[src/rtl/l5_range_decoder_if.sv]
// Request/response bundle between the L5 controller and the range decoder.
// The controller drives the request side; the decoder drives the registered enables.
interface l5_range_decoder_if #(
  parameter int unsigned DEC_INBITS  = 5,
  parameter int unsigned DEC_OUTBITS = 32
);
  logic                   req;
  logic [2:0]             sel_range;
  logic [DEC_INBITS-1:0]  lower;
  logic [DEC_INBITS-1:0]  upper;
  logic                   hold;
  logic                   abort;
  logic [DEC_OUTBITS-1:0] decout;
  logic                   dec_valid;
  logic                   dec_last;
  logic                   busy;

  modport master (
    output req, sel_range, lower, upper, hold, abort,
    input  decout, dec_valid, dec_last, busy
  );

  modport slave (
    input  req, sel_range, lower, upper, hold, abort,
    output decout, dec_valid, dec_last, busy
  );
endinterface

[src/rtl/l5_range_decoder.sv]
// Registered one-hot / range / all-select decoder for the L5 array enables,
// with a multi-cycle sweep that walks a one-hot select from lower to upper.
module l5_range_decoder #(
  parameter int unsigned DEC_INBITS  = 5,
  parameter int unsigned DEC_OUTBITS = 32
) (
  input  logic                 clk,
  input  logic                 rst_n,
  l5_range_decoder_if.slave    bus
);

  typedef enum logic [0:0] {StIdle, StSweep} state_e;

  localparam logic [2:0] SelSweep = 3'b101;

  state_e                 state_q, state_d;
  logic [DEC_INBITS-1:0]  idx_q, idx_d;
  logic [DEC_INBITS-1:0]  upper_q, upper_d;
  logic [DEC_OUTBITS-1:0] decout_q, decout_d;
  logic                   valid_q, valid_d;
  logic                   last_q, last_d;
  logic [DEC_INBITS-1:0]  idx_next;

  // Indices at or beyond DEC_OUTBITS simply match no bit.
  function automatic logic [DEC_OUTBITS-1:0] onehot(logic [DEC_INBITS-1:0] idx);
    logic [DEC_OUTBITS-1:0] v;
    v = '0;
    for (int i = 0; i < int'(DEC_OUTBITS); i++) v[i] = (int'(idx) == i);
    return v;
  endfunction

  function automatic logic [DEC_OUTBITS-1:0] mask_ge(logic [DEC_INBITS-1:0] lo);
    logic [DEC_OUTBITS-1:0] v;
    v = '0;
    for (int i = 0; i < int'(DEC_OUTBITS); i++) v[i] = (i >= int'(lo));
    return v;
  endfunction

  function automatic logic [DEC_OUTBITS-1:0] mask_le(logic [DEC_INBITS-1:0] hi);
    logic [DEC_OUTBITS-1:0] v;
    v = '0;
    for (int i = 0; i < int'(DEC_OUTBITS); i++) v[i] = (i <= int'(hi));
    return v;
  endfunction

  function automatic logic [DEC_OUTBITS-1:0] decode_static(logic [2:0]            sel,
                                                           logic [DEC_INBITS-1:0] lo,
                                                           logic [DEC_INBITS-1:0] hi);
    logic [DEC_OUTBITS-1:0] v;
    case (sel)
      3'b001:  v = onehot(lo);
      3'b010:  v = onehot(hi);
      // Inverted range keeps the legacy L4 behaviour: lower up to the top bit only.
      3'b011:  v = (lo <= hi) ? (mask_ge(lo) & mask_le(hi)) : mask_ge(lo);
      3'b100:  v = '1;
      3'b110:  v = (lo <= hi) ? (mask_ge(lo) & mask_le(hi)) : (mask_ge(lo) | mask_le(hi));
      default: v = '0;
    endcase
    return v;
  endfunction

  assign idx_next = idx_q + 1'b1;

  always_comb begin
    state_d  = state_q;
    idx_d    = idx_q;
    upper_d  = upper_q;
    decout_d = decout_q;
    valid_d  = 1'b0;
    last_d   = 1'b0;

    if (bus.abort) begin
      decout_d = '0;
      state_d  = StIdle;
    end else begin
      case (state_q)
        StIdle: begin
          if (bus.req) begin
            valid_d = 1'b1;
            if (bus.sel_range == SelSweep) begin
              idx_d    = bus.lower;
              upper_d  = bus.upper;
              decout_d = onehot(bus.lower);
              if (bus.lower == bus.upper) begin
                last_d = 1'b1;
              end else begin
                state_d = StSweep;
              end
            end else begin
              decout_d = decode_static(bus.sel_range, bus.lower, bus.upper);
              last_d   = 1'b1;
            end
          end
        end
        StSweep: begin
          if (!bus.hold) begin
            idx_d    = idx_next;
            decout_d = onehot(idx_next);
            valid_d  = 1'b1;
            if (idx_next == upper_q) begin
              last_d  = 1'b1;
              state_d = StIdle;
            end
          end
        end
        default: state_d = StIdle;
      endcase
    end
  end

  always_ff @(posedge clk or negedge rst_n) begin
    if (!rst_n) begin
      state_q  <= StIdle;
      idx_q    <= '0;
      upper_q  <= '0;
      decout_q <= '0;
      valid_q  <= 1'b0;
      last_q   <= 1'b0;
    end else begin
      state_q  <= state_d;
      idx_q    <= idx_d;
      upper_q  <= upper_d;
      decout_q <= decout_d;
      valid_q  <= valid_d;
      last_q   <= last_d;
    end
  end

  assign bus.decout    = decout_q;
  assign bus.dec_valid = valid_q;
  assign bus.dec_last  = last_q;
  assign bus.busy      = (state_q == StSweep);

endmodule
[src/flat_wrapper.sv]
// flat-port wrapper written by rule: the top's interface ports become plain ports
module l5_range_decoder_flat 
#(
  parameter int unsigned DEC_INBITS  = 5,
  parameter int unsigned DEC_OUTBITS = 32
)
  (clk, rst_n, bus_req, bus_sel_range, bus_lower, bus_upper, bus_hold, bus_abort, bus_decout, bus_dec_valid, bus_dec_last, bus_busy);
  l5_range_decoder_if #(.DEC_INBITS(DEC_INBITS), .DEC_OUTBITS(DEC_OUTBITS)) bus_i ();
  input  logic clk;
  input  logic rst_n;
  input wire logic [$bits(bus_i.req)-1:0] bus_req;
  input wire logic [$bits(bus_i.sel_range)-1:0] bus_sel_range;
  input wire logic [$bits(bus_i.lower)-1:0] bus_lower;
  input wire logic [$bits(bus_i.upper)-1:0] bus_upper;
  input wire logic [$bits(bus_i.hold)-1:0] bus_hold;
  input wire logic [$bits(bus_i.abort)-1:0] bus_abort;
  output wire logic [$bits(bus_i.decout)-1:0] bus_decout;
  output wire logic [$bits(bus_i.dec_valid)-1:0] bus_dec_valid;
  output wire logic [$bits(bus_i.dec_last)-1:0] bus_dec_last;
  output wire logic [$bits(bus_i.busy)-1:0] bus_busy;
  assign bus_i.req = bus_req;
  assign bus_i.sel_range = bus_sel_range;
  assign bus_i.lower = bus_lower;
  assign bus_i.upper = bus_upper;
  assign bus_i.hold = bus_hold;
  assign bus_i.abort = bus_abort;
  assign bus_decout = bus_i.decout;
  assign bus_dec_valid = bus_i.dec_valid;
  assign bus_dec_last = bus_i.dec_last;
  assign bus_busy = bus_i.busy;
  l5_range_decoder #(.DEC_INBITS(DEC_INBITS), .DEC_OUTBITS(DEC_OUTBITS)) u_core (.clk(clk), .rst_n(rst_n), .bus(bus_i));
endmodule
[config.mk]
export PLATFORM = ihp-sg13g2
export DESIGN_NAME = l5_range_decoder_flat
export DESIGN_NICKNAME = d
export VERILOG_FILES = /design/src/rtl/l5_range_decoder_if.sv /design/src/rtl/l5_range_decoder.sv /design/src/flat_wrapper.sv
export SDC_FILE = /design/constraint.sdc
export NUM_CORES = 1
export LEC_CHECK = 0
export BUFFER_PORTS_ARGS = -buffer_cell sg13g2_buf_4
export CORE_MARGIN = 20
export CORE_UTILIZATION = 55
export CTS_BUF_LIST = sg13g2_buf_4 sg13g2_buf_8
export DETAILED_ROUTE_END_ITERATION = 6
export GPL_TIMING_DRIVEN = 0
export MAX_ROUTING_LAYER = Metal4
export PLACE_DENSITY_LB_ADDON = 0.12
export SYNTH_ARGS = -nofsm -noshare
export SYNTH_HDL_FRONTEND = slang
export SYNTH_SLANG_ARGS = --single-unit
[constraint.sdc]
create_clock -name clk -period 1.05 [get_ports clk]
set_input_delay 0.105 -clock clk [delete_from_list [all_inputs] [get_ports clk]]
set_output_delay 0.105 -clock clk [all_outputs]
set_load 0.05 [all_outputs]
==> results of run 1 <==
==> worst reg2reg max path, delay by kind of cell, from the launching register on <==
kind            cells  stage delay [ps]
simple gates        5              510
buf+inv             4              400
flops               1              210
compound gates      1               70
==> layout make-up <==
type / instances / area (um^2)
Buffer: 65 / 715
Sequential cell: 45 / 2210
Clock buffer: 9 / 131
Fill cell: 495 / 2300
Clock inverter: 7 / 38.1
Timing Repair Buffer: 209 / 2630
Multi-Input combinational cell: 503 / 5350
Inverter: 18 / 120
==> what timing repair did <==
item	4_1_cts	5_1_grt
hold buffers	0	0
setup buffers	61	49
pin swaps	38	62
endpoints found under the setup margin	45	44
resized for setup	151	71
==> cells by family (layout without fill, tap and decap cells) <==
family,after synthesis,count (layout)
AO/OA/AOI/OAI,198,198
XOR/XNOR,9,9
buffers and inverters,91,308
multiplexers,6,6
AND/OR/NAND/NOR,290,290
flip-flops,45,45
==> cells in the mapped netlist, types with 17 or more instances <==
cell type	count
nand2_1	46
dfrbpq_1	45
buf_1	47
inv_1	17
a22oi_1	28
nand3_1	35
nand2b_1	27
a221oi_1	46
a21oi_1	44
buf_2	23
o21ai_1	71
nand4_1	23
nor2_1	54
nor4_1	18
and2_1	22
nor3_1	24
==> through the flow <==
step                      worst slack (ps)  power, W   util
final                                 -266   0.00577  0.829
after global routing                  -303   0.00588  0.829
after CTS                             -196   0.00538  0.773
after detailed placement              -859   0.00432  0.671
after global placement                -457   0.00418  0.640
after floorplan                       -103   0.00371      -
==> layer usage <==
metal   share of wire  up-vias  routed length (um)
Metal5              0        -                   0
Metal4           0.19        0                6240
Metal3           0.44      966               14300
Metal2           0.38     3106               12300
Metal1              -     2809                   -
==> power by group <==
| group | switching (W) | internal (W) |
|---|---|---|
| logic | 0.00138 | 0.000909 |
| registers | 0.000104 | 0.00256 |
| clock network | 0.000475 | 0.000337 |
==> flip-flops by register name, indices dropped and copies added, names as in the netlist <==
register and count:
u_core.bus.dec_last 1, u_core.bus.decout 32, u_core.upper_q 5, u_core.bus.dec_valid 1, u_core.idx_q 5, u_core.bus.busy 1
==> worst paths after layout <==
kind / to / slack [ps] / cells past startpoint / startpoint
max: u_core.bus.decout[21] / -270 / 9 / bus_sel_range[2]
min: u_core.bus.busy / 100 / 3 / bus_req
max reg2reg: u_core.bus.decout[31] / -260 / 10 / u_core.bus.busy
min reg2reg: u_core.bus.decout[1] / 330 / 2 / u_core.bus.decout[1]
max in group asynchronous: u_core.bus.decout[27] / 370 / 4 / rst_n
min in group asynchronous: u_core.idx_q[3] / 220 / 2 / rst_n
==> reports/qor.txt, run 1 <==
Cell Rows: 30
1st-iter DRT viols: 1103
Yosys top cell by area: dfrbpq_1
Non-Filler Instances: 856
Max-Cap Viols: 0
fin area: 11200 um^2
dpl cell area: 9060 um^2
most frequent cells in the layout: buf_1 (114), buf_4 (73), o21ai_1 (71)
Tapcells: 0
Post-Synthesis Cells: 639
Worst Tran Pin Value: 361 ps
Final Hold Fails: 0
post-synthesis simple-gate area fraction: 0.330
P per Cell Area: 515 nW/um^2
PortBufs: 41
Longest Clk Path Bufs: 2
crit-path cells: buf_2 -> xnor2_1 -> nor2_1 -> buf_1 -> buf_2 -> nand4_1 -> nand4_1 -> a221oi_1 -> o21ai_1
TNS Setup: -6030 ps
DRC Markers: 3
later-pin clock latency in the skew report: 250 ps
GRT Overall Usage: 0.215
antenna-violating nets left: 0
Worst setup EP type: flop
Placer Congestion: 0.775
main combinational cell family by area after synthesis: simple AND/OR/NAND/NOR gates
most common cell after layout, fill and taps aside: buf_1
global route total overflow: 0
share of layout cells above drive strength 1: 0.289
Worst EP arrival: 1440 ps
total iterations of the first detailed-routing run: 7
drt wl/cell: 38.5 um
RSZ-0062 raised after global routing: true
Synth Flop Type: dfrbpq_1
syn avg cell area: 12.3 um^2
IO Count: 53
largest cells by area after synthesis: dfrbpq_1 (28%), a221oi_1 (8.5%), o21ai_1 (8.2%), a21oi_1 (5.1%), nor2_1 (5.0%)
Metal4 GRT Util: 0.0520
CP Data Required Time: 1180 ps
failing checks: design-rule violations, negative setup slack
Routed WL: 32900 um
CP peak stage delay: 260 ps
maximum VDD drop: 20200 uV
worst path buffer plus inverter count: 3
YS warnings: 1
largest net degree at the start of global routing: 9
clk slew on worst S/H paths: 50 ps
post-synthesis compound-gate area fraction: 0.271
die span in x: 160 um
Final WS setup: -266 ps
delay-heaviest family, CP: buffers and inverters
Max Clk Rate: 760 MHz
Metal3 Resource Use GR: 0.237
first-pass GRT wire length: 44300 um
NumNets Final: 869
max-fanout violation count: 0
Metal2 usage: 0.349
Die H: 160 um
post-synth top area share: 0.280
busiest grt layer: Metal2
Cell variety after synth: 30
min-delay worst type: in2reg
FF+latch count, synth: 45
Fin Hold WS: 105 ps
initial antenna violation count: 0
synthesis-to-layout area growth: 42.4%
# setup viols final: 44
CP Class: in2reg
status: complete, but fails checks
Vias: 6881
H-tree levels: 3
Leak: 252 nW
Clock Sinks: 45
Final Skew: 9.12 ps
cts bufs inserted: 9
Worst setup SP type: primary input
diode count: 0
post-synthesis mux area share: 0.0138
sequential area share after synthesis: 0.280
Max-slew headroom: 0.856
CP max-delay cell: nand4_1
CTS root buffer: buf_4
Final Max Tran Viols: 0
XOR/XNOR Fraction of Synth Area: 0.0166
initial core utilization: 0.583
syn nets: 657
placed insts: 739
CP max FO: 8
Final period util: 1.25
Via density: 8.04
DP HPWL: 22300 um
Tmin final: 1320 ps
Core ar.: 13500 um^2
die area: 25500 um^2
clock tree from TritonCTS: built
Post-Syn Area: 7870 um^2
vias in the first global route: 6013
No activity file was read; power rests on OpenSTA's default activity.
==> inputs of run 2 (changes only) <==
- CORE_MARGIN: 20 -> unset
- clock period: 1.05 -> 1.4 ns (I/O delays scaled with it)
==> run 2 against run 1 <==
  * The run ends with design-rule violations unresolved
  * Critical path depth unchanged
  * Count of clock-buffer cells in the layout unchanged
  * Clock power decreased by 32%
  * Global-route usage rose by 0.86 points
  * Register-to-register slack improved by 280 ps
  * Final cell count down 8.3%
  * Worst hold slack better by 14 ps
  * Wire length is 12% lower
  * Non-clock buffer count down 67
  * Die area shrank 6.2%
  * Via count shrank 7.8%
  * Largest cell class unchanged
  * Largest power group unchanged
  * Highest routed layer unchanged
==> reports/qor.txt, run 2 (synthesized netlist as in run 1, its figures left out) <==
status: complete, but fails checks
failing checks: design-rule violations
# setup viols final: 0 (-100%)
first-pass GRT wire length: 42700 um (-3.6%)
DRC Markers: 3 (unchanged)
most frequent cells in the layout: buf_1 (98), o21ai_1 (71), buf_4 (59)
later-pin clock latency in the skew report: 250 ps (about the same)
Filler Cell Count: 738 (+49%)
min-delay worst type: in2reg
drt wl/cell: 37.0 um (-3.8%)
hold_buf cts: 0 (unchanged)
synthesis-to-layout area growth: 22.5%
CP Class: in2reg
H-tree levels: 3 (unchanged)
antenna-violating nets left: 0 (unchanged)
Worst setup EP type: flop
Int Power: 0.00263 W (-31%)
Final Skew: 15.8 ps (+6.66 ps)
diode count: 0 (unchanged)
Clock Sinks: 45 (unchanged)
Leak: 320 nW (+27%)
Vias: 6342 (-7.8%)
r2r setup slk: 20 ps (+280 ps)
Placer Congestion: 0.825 (+6.5%)
Final Max Tran Viols: 0 (unchanged)
most common cell after layout, fill and taps aside: buf_1
Max Clk Rate: 721 MHz
Non-Filler Instances: 785 (-8.3%)
maximum VDD drop: 8680 uV (-57%)
Cell Rows: 31 (+3.3%)
Tapcells: 0 (unchanged)
NumNets Final: 802 (-7.7%)
die area: 23900 um^2 (-6.2%)
clock tree from TritonCTS: built
crit-path cells: buf_4 -> buf_2 -> buf_1 -> inv_1 -> nor2_1 -> nand4_1 -> a21oi_1 -> a221oi_1 -> o21ai_1
CP max FO: 8 (unchanged)
overall power: 0.00390 W (-32%)
P per Cell Area: 405 nW/um^2 (-21%)
final core occ: 0.691 (-0.138)
Die H: 155 um (-3.1%)
global route total overflow: 0 (unchanged)
Routed WL: 29000 um (-12%)
1st-iter DRT viols: 1102 (-0.091%)
CP Data Required Time: 1510 ps (+330 ps)
clk slew on worst S/H paths: 40 ps (about the same)
largest net degree at the start of global routing: 9 (unchanged)
Longest Clk Path Bufs: 2 (unchanged)
Worst EP arrival: 1500 ps (+60 ps)
total iterations of the first detailed-routing run: 7 (unchanged)
GRT Overall Usage: 0.224 (+0.00860)
die span in x: 155 um (-3.1%)
PortBufs: 41 (unchanged)
Final Hold Fails: 0 (unchanged)
Core ar.: 13900 um^2 (+3.3%)
Worst setup SP type: primary input
CP peak stage delay: 300 ps (+40 ps)
initial core utilization: 0.564 (-0.0188)
cts bufs inserted: 9 (unchanged)
initial antenna violation count: 0 (unchanged)
switching share of power: 0.326 (-0.0141)
clock share of power: 0.141 (about the same)
vias in the first global route: 5866 (-2.4%)
Via density: 8.08 (+0.50%)
Max-Cap Viols: 0 (unchanged)
Tmin final: 1390 ps
Largest register FFs: 32 (unchanged)
CP max-delay cell: nor2_1
placed insts: 737 (-0.27%)
Final period util: 0.991
CTS root buffer: buf_4
switching power: 0.00127 W (-35%)
share of power burned in registers: 0.502 (+0.040)
IO Count: 53 (unchanged)
Max-slew headroom: 0.821 (-0.0354)
DP HPWL: 22300 um (-0.31%)
max-fanout violation count: 0 (unchanged)
share of layout cells above drive strength 1: 0.192 (-0.0962)
Combinational Power Share: 0.357 (-0.041)
Worst Tran Pin Value: 449 ps (+88.9 ps)
==> run 2: cell count changes in the layout (fill, tap and decap cells not counted), sizes merged <==
cell  change
inv       -4
buf      -67
==> run 2: per-stage QoR <==
stage / setup TNS, ps / area, um^2 / setup slack, ps / hold slack [ps]
CTS: -18.7 / 9340 / -18.7 / 99.4
finish: 0 / 9640 / 13.1 / 119
global placement: -4250 / 8460 / -178 / 312
detailed placement: -16020 / 8870 / -651 / 310
global route: -87.7 / 9640 / -68.6 / 111
floorplan: 0 / 7870 / 41.5 / 237
==> run 2: worst paths after layout <==
check                                           from                     to  depth (start not counted)
worst max-delay path                    bus_upper[3]  u_core.bus.decout[26]                          9
worst max register to register       u_core.idx_q[4]  u_core.bus.decout[31]                          8
min in group asynchronous                      rst_n  u_core.bus.decout[29]                          2
max in group asynchronous                      rst_n   u_core.bus.dec_valid                          4
worst min register to register  u_core.bus.decout[1]   u_core.bus.decout[1]                          2
worst min-delay path                         bus_req        u_core.bus.busy                          3
==> run 2: final cells by class <==
cell class | instances | area [um^2] | share of cell area
sequential | 45 | 2210 | 0.229
timing repair buffer | 137 | 1480 | 0.153
clock inverter | 3 | 16.3 | 0.00169
clock buffer | 9 | 131 | 0.0136
buffer | 70 | 584 | 0.0606
inverter | 18 | 107 | 0.0111
multi-input combinational | 503 | 5120 | 0.531
==> run 2: critical path: cells and delay by family <==
kind | cells | cell delay (ps)
buffers and inverters | 4 | 620
AND/OR/NAND/NOR | 2 | 480
AO/OA/AOI/OAI | 3 | 250
==> run 2: power by group through the flow <==
stage          logic [W]  registers [W]  clock network [W]
3_3_place_gp     0.00113        0.00198                  0
3_5_place_dp     0.00121        0.00198                  0
4_1_cts          0.00128        0.00196           0.000567
6_report         0.00139        0.00196           0.000550
2_1_floorplan   0.000691        0.00206                  0
5_1_grt          0.00146        0.00196           0.000623
==> run 2: per-layer routing <==
layer,up-vias,global-route usage,wire (um)
Metal5,-,-,0
Metal3,822,0.255,13100
Metal4,0,0.0397,5400
Metal2,2861,0.367,10500
Metal1,2659,-,-
==> run 2: what timing repair did <==
item | CTS | global route
setup buffers | 15 | 24
pin swaps | 12 | 14
setup endpoints to repair | 35 | 34
resized for setup | 40 | 34
